[config.mk]
export PLATFORM = asap7
export DESIGN_NAME = sdrio_dir_sched
export DESIGN_NICKNAME = d
export VERILOG_FILES = /design/src/rtl/sdrio_dir_sched.sv
export SDC_FILE = /design/constraint.sdc
export NUM_CORES = 1
export LEC_CHECK = 0
export BUFFER_PORTS_ARGS = -buffer_cell BUFx2_ASAP7_75t_R
export CORE_UTILIZATION = 46
export CORNER = TC
export CTS_CLUSTER_SIZE = 28
export DETAILED_ROUTE_END_ITERATION = 6
export GPL_TIMING_DRIVEN = 0
export PLACE_DENSITY_LB_ADDON = 0.25
export REMOVE_ABC_BUFFERS = 1
export SYNTH_ARGS = -nofsm -noshare
export SYNTH_HDL_FRONTEND = slang
export SYNTH_SLANG_ARGS = --single-unit
[constraint.sdc]
# times in ps, capacitances in fF
create_clock -name geclk_ol -period 314 [get_ports geclk_ol]
set_clock_uncertainty 10 [all_clocks]
set_input_delay 31.4 -clock geclk_ol [delete_from_list [all_inputs] [get_ports geclk_ol]]
set_output_delay 31.4 -clock geclk_ol [all_outputs]
set_load 10 [all_outputs]
[src/rtl/sdrio_dir_sched.sv]
// Direction scheduler for a 4:1 serialized bidirectional IO: arbitrates read/write bursts
// on frame boundaries and decodes pad enable, termination and capture strobes from state.
module sdrio_dir_sched #(
  parameter int PRE_FRAMES  = 1,
  parameter int TURN_FRAMES = 2
) (
  input  logic       geclk_ol,
  input  logic       rst,
  input  logic       wr_req,
  input  logic [2:0] wr_len,
  input  logic       rd_req,
  input  logic [2:0] rd_len,
  output logic       wr_gnt,
  output logic       rd_gnt,
  output logic [3:0] t_nib,
  output logic       odt_ctrl,
  output logic       rd_capture,
  output logic       update_ol,
  output logic [1:0] phase,
  output logic       busy
);

  typedef enum logic [2:0] {
    IDLE  = 3'd0,
    WPRE  = 3'd1,
    WDATA = 3'd2,
    WPOST = 3'd3,
    RDATA = 3'd4,
    TURN  = 3'd5
  } state_t;

  // TURN reuses the frame counter, loaded with frames-minus-one like a burst
  localparam logic [2:0] TURN_LOAD = 3'((TURN_FRAMES > 0) ? TURN_FRAMES - 1 : 0);

  state_t     state, state_nxt, after_burst;
  logic [1:0] ph;
  logic [2:0] fcnt, fcnt_nxt;
  logic       last_dir, last_dir_nxt;  // 1 = last grant was a write
  logic       frame_end;

  assign frame_end   = (ph == 2'd3);
  assign after_burst = (TURN_FRAMES > 0) ? TURN : IDLE;

  always_ff @(posedge geclk_ol or posedge rst) begin
    if (rst) begin
      state    <= IDLE;
      ph       <= 2'd0;
      fcnt     <= 3'd0;
      last_dir <= 1'b0;
    end else begin
      state    <= state_nxt;
      ph       <= ph + 2'd1;
      fcnt     <= fcnt_nxt;
      last_dir <= last_dir_nxt;
    end
  end

  always_comb begin
    state_nxt    = state;
    fcnt_nxt     = fcnt;
    last_dir_nxt = last_dir;
    wr_gnt       = 1'b0;
    rd_gnt       = 1'b0;
    if (frame_end) begin
      case (state)
        IDLE: begin
          if (wr_req && (!rd_req || !last_dir)) begin
            wr_gnt       = 1'b1;
            last_dir_nxt = 1'b1;
            fcnt_nxt     = wr_len;
            state_nxt    = (PRE_FRAMES == 1) ? WPRE : WDATA;
          end else if (rd_req) begin
            rd_gnt       = 1'b1;
            last_dir_nxt = 1'b0;
            fcnt_nxt     = rd_len;
            state_nxt    = RDATA;
          end
        end
        WPRE: state_nxt = WDATA;
        WDATA: begin
          if (fcnt == 3'd0) state_nxt = WPOST;
          else              fcnt_nxt  = fcnt - 3'd1;
        end
        WPOST: begin
          state_nxt = after_burst;
          fcnt_nxt  = TURN_LOAD;
        end
        RDATA: begin
          if (fcnt == 3'd0) begin
            state_nxt = after_burst;
            fcnt_nxt  = TURN_LOAD;
          end else begin
            fcnt_nxt = fcnt - 3'd1;
          end
        end
        TURN: begin
          if (fcnt == 3'd0) state_nxt = IDLE;
          else              fcnt_nxt  = fcnt - 3'd1;
        end
        default: state_nxt = IDLE;
      endcase
    end
  end

  always_comb begin
    case (state)
      WPRE, WDATA: t_nib = 4'b1111;
      WPOST:       t_nib = 4'b0011;
      default:     t_nib = 4'b0000;
    endcase
  end

  assign odt_ctrl   = (state == RDATA);
  assign rd_capture = (state == RDATA);
  assign busy       = (state != IDLE);
  assign update_ol  = (ph == 2'd1);
  assign phase      = ph;

endmodule

; ---- After elaboration in Yosys (flattened, before gate mapping)
; Cells that the tools add are included.
[word_totals]
register_bits = 9
in_bits = 10
[classes]
add_sub_neg = 2
n_eq_ne = 12
muxes = 21
reduce_logical = 14
[op_table]
columns = operator, n
row1 = $mux 3, 9
row2 = $pmux 3 s6, 1
row3 = $pmux 3 s4, 1
row4 = $mux 1, 9
row5 = $pmux 4 s2, 1
row6 = $eq 3x2->1 const B, 2
row7 = $eq 3x3->1 const B, 2
row8 = $logic_not 3->1, 2
row9 = $ne 2x2->1 const B, 3
row10 = $reduce_and 5->1, 1
row11 = $reduce_and 4->1, 1
row12 = $reduce_bool 4->1, 1
row13 = $reduce_or 2->1, 2
row14 = $eq 3x1->1 const B, 1
row15 = $ne 3x3->1 const B, 1
row16 = $reduce_and 3->1, 1
row17 = $reduce_bool 3->1, 1
row18 = $sub 3x1->3 const B, 1
row19 = $add 2x1->2 const B, 1
row20 = $eq 2x1->1 const B, 1
row21 = $eq 2x2->1 const B, 1
row22 = $logic_not 1->1, 2
row23 = $ne 2x1->1 const B, 1
row24 = $reduce_bool 2->1, 1
row25 = other kinds (2), 2

; ---- Longest topological paths before layout
; Gate-level depths: netlist (run 1).
[depth]
word_depth = 6
ltp_mapped = 6
mapped_depth_nobuf = 5

; ---- Least setup slack after synthesis (run 1)
; OpenSTA, ideal clock, no wires.
[synth_path]
path_type = reg-to-output
startpoint = register state[1]
endpoint = output rd_capture
arrival_time_ps = 234.1
required_ps = 272.6
path_slack_ps = 38.5
path_stages_with_launch = 5
path_buffers = 2
path_cell_list = DFFASRHQNx1 BUFx3 NAND2x1 NOR2x1 BUFx2
[synth_between]
elab_chain_cells = 1
[synth_lines]
columns = item, line
row1 = "start, declared", 35  ; state_t state, state_nxt, after_burst;
row2 = "start signal, assigned", 51  ; state <= state_nxt;
row3 = $eq 3x3->1, --
row4 = "end, declared", 17  ; output logic rd_capture,
; No other way between the ends.

; ---- Worst setup path after layout (run 1)
[layout_path]
startpoint = register last_dir
endpoint = output wr_gnt
[layout_between]
elab_chain_cells = 6
[layout_lines]
columns = item, line
row1 = "start, declared", 38  ; logic last_dir, last_dir_nxt;
row2 = "start signal, assigned", 54  ; last_dir <= last_dir_nxt;
row3 = $logic_not 1->1, 67  ; if (wr_req && (!rd_req || !last_dir)) begin
row4 = $logic_or 1x1->1, 67
row5 = $logic_and 1x1->1, 67
row6 = $mux 1, 67
row7 = $mux 1, 65  ; case (state)
row8 = $mux 1, 64  ; if (frame_end) begin
row9 = "end, declared", 13  ; output logic wr_gnt,
; No other way between the ends.

==> results of run 1 <==
-- state kept, by name, summed over array words and instances, names as in the netlist --
name and cells:
last_dir 1, phase 2, state 3, fcnt 3
-- final cells by class --
class	count	area [um^2]	area share, %
Clock buffer	4	0.2916	2.153
Inverter	12	0.5395	3.983
Multi-Input combinational cell	57	5.876	43.38
Sequential cell	9	3.412	25.19
Tap cell	34	0.9914	7.320
Tie cell	9	0.3937	2.906
Timing Repair Buffer	27	2.041	15.07
-- stage by stage --
step           hold slack, ps  cells  cell area (um^2)  total power (W)
3_5_place_dp            39.51    142             12.74        0.0002549
5_1_grt                 14.05    152             13.54        0.0002992
3_3_place_gp            39.78    142             12.74        0.0002529
6_report                12.89    152             13.54        0.0002900
2_1_floorplan           18.99     87             10.22        0.0002238
4_1_cts                 12.97    152             13.54        0.0002907
-- logic make-up (layout without fill, tap and decap cells) --
family                 Yosys count  count (layout)
other                            1               9
AO/OA/AOI/OAI                   25              25
AND/OR/NAND/NOR                 30              30
buffers and inverters           19              43
XOR/XNOR                         2               2
flip-flops                       9               9
-- layer usage --
| layer | up-vias | wire length [um] |
|---|---|---|
| M1 | 340 | - |
| M2 | 454 | 71 |
| M3 | 48 | 104 |
| M4 | 18 | 16 |
| M5 | 0 | 16 |
| M6 | 0 | 0 |
| M7 | - | 0 |
-- critical path: stages, from the launching register on --
cell	delay (ps)
DFFASRHQNx1	63
OA21x2	32
AND2x2	27
OA211x2	41
BUFx2	37
-- report_power, final --
part	leakage [nW]	internal [W]	switching, W
Sequential	1.58	0.0000486	0.0000114
Combinational	8.34	0.0000802	0.000126
Clock	0.273	0.0000129	0.0000112
Total	10.2	0.000142	0.000148
-- path summary, 6_finish.rpt --
path,startpoint,end,slack [ps],depth (start not counted)
min,rst,phase[1]$_DFF_PP0_,13,3
max in group asynchronous,rst,phase[0]$_DFF_PP0_,261,3
min reg2reg,phase[0]$_DFF_PP0_,phase[0]$_DFF_PP0_,51,0
min in group geclk_ol,wr_len[2],fcnt[2]$_DFFE_PP0P_,26,3
max,last_dir$_DFFE_PP0P_,wr_gnt,33,4
max reg2reg,phase[0]$_DFF_PP0_,fcnt[1]$_DFFE_PP0P_,40,5
-- what timing repair did --
item | in CTS | in global routing
setup endpoints to repair | 4 | 0
setup buffers | 5 | 0
hold buffers | 1 | 0
hold endpoints to repair | 9 | 0
-- cell usage after synthesis (2+ instances only) --
cell type	instances	area (um^2)
OR2x2	3	0.2624
OA211x2	3	0.3499
AO222x2	2	0.3499
AOI21x1	2	0.2333
OAI21x1	3	0.3499
NOR2x1	7	0.6124
NAND2x1	6	0.5249
OR3x1	3	0.2624
AND2x2	6	0.5249
AND3x1	3	0.2624
XOR2x2	2	0.3208
INVx1	11	0.4811
BUFx3	2	0.1750
AO22x2	2	0.2916
AO21x1	6	0.5249
DFFASRHQNx1	9	3.412
BUFx2	4	0.2916
OA21x2	4	0.4082
==> impl_metrics.json, run 1 <==
{
  "final_cell_mix": "26 x BUFx2, 11 x INVx1, 9 x DFFASRHQNx1, 9 x TIEHIx1, 7 x NOR2x1",
  "drc": 0,
  "grt_pass1_wl_um": 351,
  "grt_max_degree": 12,
  "wl_per_cell_um": 1.368,
  "crit_path_end_kind": "output port",
  "clock_latency_ps": 38,
  "place_ws_ps": 5.286,
  "grt_use_m4_pct": 1.347,
  "track_usage_pct": 6.184,
  "peakVddDrop_uv": 6366,
  "cts_tree": "done",
  "synth_flop_cell": "DFFASRHQNx1",
  "cts_resized": 0,
  "powerDensity_nw_per_um2": 21410,
  "pin_count": 22,
  "critical_path_class": "register to output port",
  "vias": 860,
  "synth_compound_area_share_pct": 27.68,
  "viasPerCell": 5.658,
  "postSynthAreaPerCell_um2": 0.1219,
  "synth_fa_ha_area_share_pct": 0,
  "yosysSeqAreaShare_pct": 32.55,
  "detailed_place_hpwl_um": 160.7,
  "clkSinkCount": 9,
  "fill_cells": 142,
  "numPortBuffers": 21,
  "finalCritPeriodShare_pct": 89.52,
  "first_pass_iters": 4,
  "antenna_cells": 0,
  "grt_overflow": 0,
  "grt_pass1_vias": 882,
  "core-area_um2": 21.56,
  "leakage_nw": 10.19,
  "dieArea_um2": 45.87,
  "fmax_ghz": 3.557,
  "netlist_area_um2": 10.48,
  "max_slew_margin_pct": 77.00,
  "tightestPinTransition_ps": 73.59,
  "groute.layer.m2.usage_pct": 13.00,
  "ys_seq_elements": 9,
  "initial_core_util_pct": 48.61,
  "path_clk_slew_ps": 17,
  "status": "complete, no violations",
  "drtAntennaViolNets": 0,
  "fin_ws_ps": 32.90,
  "critPathArrivalTime_ps": 240,
  "synth-simple-area-share_pct": 25.31,
  "fp-row-count": 17,
  "mostFrequentLayoutCell": "BUFx2",
  "nets": 129,
  "cts_buffers": 3,
  "setup_viol": 0,
  "clockBufferDepth": 2,
  "area_growth_pct": 29.21,
  "netlist_instances": 86,
  "synthArstFlopShare_pct": 100.0,
  "hold_violations": 0,
  "first_iter_violations": 41,
  "drive_gt1_share_pct": 48.31,
  "yosysWarnings": 1,
  "cts_root_buf": "BUFx2",
  "critPathMaxFanout": 5,
  "grt-busiest-layer": "M2",
  "dieHeight_um": 6.773,
  "synth_cell_types": 26,
  "final_util_pct": 62.81,
  "place.gp.congestion": 0.4583,
  "routed_wl_um": 208,
  "use_m3_pct": 12.82,
  "rsz0062_at_grt": "false",
  "drv_slew": 0,
  "cp.required_ps": 273,
  "fin_setup_tns_ps": 0,
  "die_w_um": 6.773,
  "synth_comb_area_leader": "compound AO/OA/AOI/OAI gates",
  "crit_path_start_kind": "register",
  "period_minus_slack_ps": 281.1,
  "hold_class": "input pin to async pin",
  "drv_cap": 0,
  "cts_max_level": 1,
  "synth-xor-area-share_pct": 3.060
}
No activity file was read; power rests on OpenSTA's default activity.
==> inputs of run 2 (changes only) <==
--- a/config.mk
+++ b/config.mk
@@ -11,7 +11,7 @@
 export CTS_CLUSTER_SIZE = 28
 export DETAILED_ROUTE_END_ITERATION = 6
 export GPL_TIMING_DRIVEN = 0
-export PLACE_DENSITY_LB_ADDON = 0.25
+export PLACE_DENSITY = 0.72
 export REMOVE_ABC_BUFFERS = 1
 export SYNTH_ARGS = -nofsm -noshare
 export SYNTH_HDL_FRONTEND = slang
==> impl_metrics.json, run 2 (synthesis gave the netlist of run 1 again) <==
{
  "numPortBuffers": 21,
  "cts_resized": 0,
  "critical_path_class": "register to output port",
  "grt_overflow": 0,
  "rsz0062_at_grt": "false",
  "placed_cells": 142,
  "antenna_cells": 0,
  "crit_path_start_kind": "register",
  "grt_max_degree": 12,
  "path_delay_family": "compound AO/OA/AOI/OAI gates",
  "cts_tree": "done",
  "period_minus_slack_ps": 280.9,
  "whs_ps": 11.16,
  "path_clk_slew_ps": 20,
  "fin_setup_tns_ps": 0,
  "cpPeakStageDelay_ps": 61,
  "r2r_start": "phase[0]$_DFF_PP0_",
  "fin_ws_ps": 33.05,
  "peakVddDrop_uv": 6345,
  "hold_violations": 0,
  "pin_count": 22,
  "detailed_place_hpwl_um": 154.6,
  "crit_path_end_kind": "output port",
  "dieArea_um2": 45.87,
  "vias": 911,
  "critPathSlowestCell": "DFFASRHQNx1",
  "final_area_um2": 13.76,
  "area_growth_pct": 31.29,
  "place.gp.congestion": 0.4735,
  "grt_pass1_vias": 846,
  "hold_class": "input pin to async pin",
  "cts_buffers": 3,
  "r2r_end": "fcnt[1]$_DFFE_PP0P_",
  "powerDensity_nw_per_um2": 22010,
  "drv_cap": 0,
  "drc": 0,
  "critPathMaxFanout": 5,
  "die_w_um": 6.773,
  "drtAntennaViolNets": 0,
  "reg2regPathDepth": 5,
  "clock_latency_ps": 39,
  "core-area_um2": 21.56,
  "initial_core_util_pct": 48.61,
  "status": "complete, no violations",
  "r2r_slack_ps": 39,
  "first_pass_iters": 2,
  "clockBufferDepth": 2,
  "final_cell_mix": "25 x BUFx2, 11 x INVx1, 9 x DFFASRHQNx1, 9 x TIEHIx1, 7 x NOR2x1",
  "place_ws_ps": 6.847,
  "routed_wl_um": 210,
  "cp_num_buf_inv": 1,
  "finalNonFillerCells": 153,
  "track_usage_pct": 6.286,
  "first_iter_violations": 29,
  "cp_cell_sequence": "OA21x2 > AND2x2 > OA211x2 > BUFx2",
  "critPathArrivalTime_ps": 240,
  "viasPerCell": 5.954,
  "cts_max_level": 1,
  "tightestPinTransition_ps": 77.61,
  "leakage_nw": 10.58,
  "dieHeight_um": 6.773,
  "worstSetupStartpoint": "last_dir$_DFFE_PP0P_",
  "cts_root_buf": "BUFx2",
  "fp-row-count": 17,
  "placed_area_um2": 12.74,
  "drv_slew": 0,
  "fmax_ghz": 3.559,
  "cp.required_ps": 273,
  "crit_path_end": "wr_gnt",
  "finalCritPeriodShare_pct": 89.47,
  "max_slew_margin_pct": 75.75,
  "nets": 130,
  "drive_gt1_share_pct": 48.74,
  "clkSinkCount": 9,
  "cp_num_cells": 4,
  "mostFrequentLayoutCell": "BUFx2",
  "grt_pass1_wl_um": 355,
  "wl_per_cell_um": 1.373,
  "setup_viol": 0
}
[run 2: cell types whose count changed in the layout (fill, tap and decap cells not counted)]
cell | previous run | this run
BUFx10 | 0 | 1
BUFx3 | 5 | 6
BUFx2 | 26 | 25
[run 2: timing repair]
item | CTS | global route
hold buffers | 1 | 0
endpoints found under the hold margin | 9 | 0
setup buffers | 6 | 0
setup endpoints to repair | 4 | 0
[run 2: cell type report]
class | count | area (um^2)
well taps | 34 | 0.9914
fillers | 125 | 7.800
inverters | 12 | 0.5395
flip-flops and latches | 9 | 3.412
repair buffers | 28 | 2.129
tie cells | 9 | 0.3937
clock buffers | 4 | 0.4228
multi-input cells | 57 | 5.876
[run 2: power by group]
| group | switching (W) | total, W | internal [W] |
|---|---|---|---|
| Combinational | 0.000126 | 0.000207 | 0.0000815 |
| Clock | 0.0000129 | 0.0000359 | 0.0000230 |
| Sequential | 0.0000112 | 0.0000597 | 0.0000485 |
| Total | 0.000150 | 0.000303 | 0.000153 |
[run 2: layer usage]
layer	global-route usage [%]	up-vias	routed length, um
M7	0	-	0
M6	0	0	0
M5	3.054	0	15
M4	2.406	22	16
M3	12.23	59	103
M2	13.19	488	75
M1	-	342	-
[run 2: worst min-delay path by stage]
| stage | endpoint | slack, ps | cells past startpoint |
|---|---|---|---|
| global placement | phase[1]$_DFF_PP0_ | 41 | 2 |
| finish | fcnt[2]$_DFFE_PP0P_ | 11 | 3 |
| detailed placement | phase[1]$_DFF_PP0_ | 41 | 2 |
| floorplan | fcnt[0]$_DFFE_PP0P_ | 19 | 1 |
| CTS | phase[1]$_DFF_PP0_ | 11 | 3 |
| global route | state[1]$_DFFE_PP0P_ | 11 | 3 |
[run 2: tightest hold or removal path: stages]
cell and delay, ps:
BUFx2 15, BUFx2 17, INVx1 32
[run 2: per-stage QoR]
step                      util (%)  power (W)
final                        63.83  0.0003029
after floorplan                  -  0.0002238
after global placement       59.09  0.0002519
after detailed placement     59.09  0.0002525
after CTS                    63.83  0.0003016
after global routing         63.83  0.0003119
==> inputs of run 3 (changes only) <==
--- a/config.mk
+++ b/config.mk
@@ -8,10 +8,10 @@
 export BUFFER_PORTS_ARGS = -buffer_cell BUFx2_ASAP7_75t_R
 export CORE_UTILIZATION = 46
 export CORNER = TC
-export CTS_CLUSTER_SIZE = 28
 export DETAILED_ROUTE_END_ITERATION = 6
 export GPL_TIMING_DRIVEN = 0
 export PLACE_DENSITY = 0.72
+export RECOVER_POWER = 50
 export REMOVE_ABC_BUFFERS = 1
 export SYNTH_ARGS = -nofsm -noshare
 export SYNTH_HDL_FRONTEND = slang
==> impl_metrics.json, run 3 (synthesis gave the netlist of run 1 again) <==
{
  "leakage_nw": 10.51,
  "path_clk_slew_ps": 20,
  "powerDensity_nw_per_um2": 21960,
  "intPower_w": 0.0001518,
  "switching_share_pct": 49.68,
  "fmax_ghz": 3.543,
  "fin_ws_ps": 31.79,
  "combPwrFrac_pct": 68.3,
  "finalNonFillerCells": 153,
  "grt_overflow": 0,
  "die_w_um": 6.773,
  "drv_slew": 0,
  "cp.required_ps": 273,
  "critPathMaxFanout": 5,
  "drtAntennaViolNets": 0,
  "cp_num_buf_inv": 1,
  "drv_cap": 0,
  "placed_cells": 142,
  "max_slew_margin_pct": 75.72,
  "wl_per_cell_um": 1.373,
  "crit_path_end_kind": "output port",
  "drc": 0,
  "drive_gt1_share_pct": 47.90,
  "initial_core_util_pct": 48.61,
  "clock_latency_ps": 39,
  "wl_m3_um": 104,
  "cts_tree": "done",
  "vias": 909,
  "cts_buffers": 3,
  "netSwitchingPower_w": 0.0001498,
  "area_growth_pct": 31.02,
  "grt_max_degree": 12,
  "place.gp.congestion": 0.4735,
  "tightestPinTransition_ps": 77.70,
  "fin_setup_tns_ps": 0,
  "setup_viol": 0,
  "finalCritPeriodShare_pct": 89.88,
  "status": "complete, no violations",
  "placed_area_um2": 12.74,
  "place_ws_ps": 6.847,
  "cts_root_buf": "BUFx2",
  "critical_path_class": "register to output port",
  "core-area_um2": 21.56,
  "seqPwrFrac_pct": 19.8,
  "rsz0062_at_grt": "false",
  "clkSinkCount": 9,
  "nets": 130,
  "clockBufferDepth": 2,
  "grt_pass1_wl_um": 355,
  "grt_pass1_vias": 846,
  "hold_violations": 0,
  "critPathSlowestCell": "DFFASRHQNx1",
  "pin_count": 22,
  "first_iter_violations": 32,
  "period_minus_slack_ps": 282.2,
  "wl_m4_um": 16,
  "cpPeakStageDelay_ps": 64,
  "critPathArrivalTime_ps": 241,
  "numPortBuffers": 21,
  "cp_cell_sequence": "AND3x1 > AND2x2 > OA211x2 > BUFx2",
  "track_usage_pct": 6.286,
  "dieHeight_um": 6.773,
  "wl_m2_um": 74,
  "hold_class": "input pin to async pin",
  "final_area_um2": 13.73,
  "viasPerCell": 5.941,
  "first_pass_iters": 2,
  "p_clk_share_pct": 11.9,
  "fp-row-count": 17,
  "antenna_cells": 0,
  "path_delay_family": "flip-flops",
  "dieArea_um2": 45.87,
  "routed_wl_um": 210,
  "cts_max_level": 1,
  "peakVddDrop_uv": 6332,
  "final_cell_mix": "26 x BUFx2, 11 x INVx1, 9 x DFFASRHQNx1, 9 x TIEHIx1, 7 x NOR2x1",
  "crit_path_start_kind": "register",
  "mostFrequentLayoutCell": "BUFx2",
  "detailed_place_hpwl_um": 154.6
}
## run 3: cell types whose count changed in the layout (fill, tap and decap cells not counted)
cell / delta
AND3x1: +1
AND3x2: -1
BUFx2: +1
BUFx3: -1
## run 3: cell type report
| class | count | area, um^2 |
|---|---|---|
| sequential | 9 | 3.412 |
| tie | 9 | 0.3937 |
| multi-input combinational | 57 | 5.861 |
| inverter | 12 | 0.5395 |
| timing repair buffer | 28 | 2.114 |
| fill | 127 | 7.829 |
| clock buffer | 4 | 0.4228 |
| tap | 34 | 0.9914 |
## run 3: worst reg2reg max path, stage by stage, from the launching register on
cell and delay, ps:
DFFASRHQNx1 77, OR2x2 37, AO21x2 34, OR4x1 55, INVx1 21, AO22x2 25
## run 3: final timing paths
path | start | end | slack [ps] | cells past startpoint
setup / recovery | state[1]$_DFFE_PP0P_ | wr_gnt | 32 | 4
hold / removal | rst | fcnt[2]$_DFFE_PP0P_ | 11 | 3
setup reg to reg | phase[0]$_DFF_PP0_ | fcnt[1]$_DFFE_PP0P_ | 39 | 5
hold reg to reg | phase[0]$_DFF_PP0_ | phase[0]$_DFF_PP0_ | 50 | 0
max in group asynchronous | rst | last_dir$_DFFE_PP0P_ | 261 | 3
min in group geclk_ol | wr_len[2] | fcnt[2]$_DFFE_PP0P_ | 24 | 3
## run 3: power groups by stage
stage               clock (W)  sequential, W  combinational, W
floorplan                   0      0.0000739          0.000150
global placement            0      0.0000771          0.000175
detailed placement          0      0.0000775          0.000175
CTS                 0.0000364      0.0000594          0.000206
global route        0.0000377      0.0000602          0.000213
finish              0.0000359      0.0000596          0.000206
## run 3: timing repair
item	in CTS	in global routing
hold buffers	1	0
setup buffers	6	0
gates resized for setup	0	0
setup endpoints to repair	4	0
hold endpoints to repair	9	0
## run 3: metal layers
| metal | global-route usage [%] | vias up | share of wire [%] |
|---|---|---|---|
| M2 | 13.19 | 488 | 35 |
| M7 | 0 | - | 0 |
| M4 | 2.406 | 22 | 7.6 |
| M3 | 12.23 | 57 | 50 |
| M5 | 3.054 | 0 | 7.1 |
| M6 | 0 | 0 | 0 |
| M1 | - | 342 | - |
## run 3: metrics by stage
step           total power, W  hold slack, ps  util (%)
3_3_place_gp        0.0002519           40.65     59.09
4_1_cts             0.0003016           10.93     63.83
6_report            0.0003016           11.22     63.69
2_1_floorplan       0.0002238           18.99         -
3_5_place_dp        0.0002525           40.95     59.09
5_1_grt             0.0003105           10.89     63.69
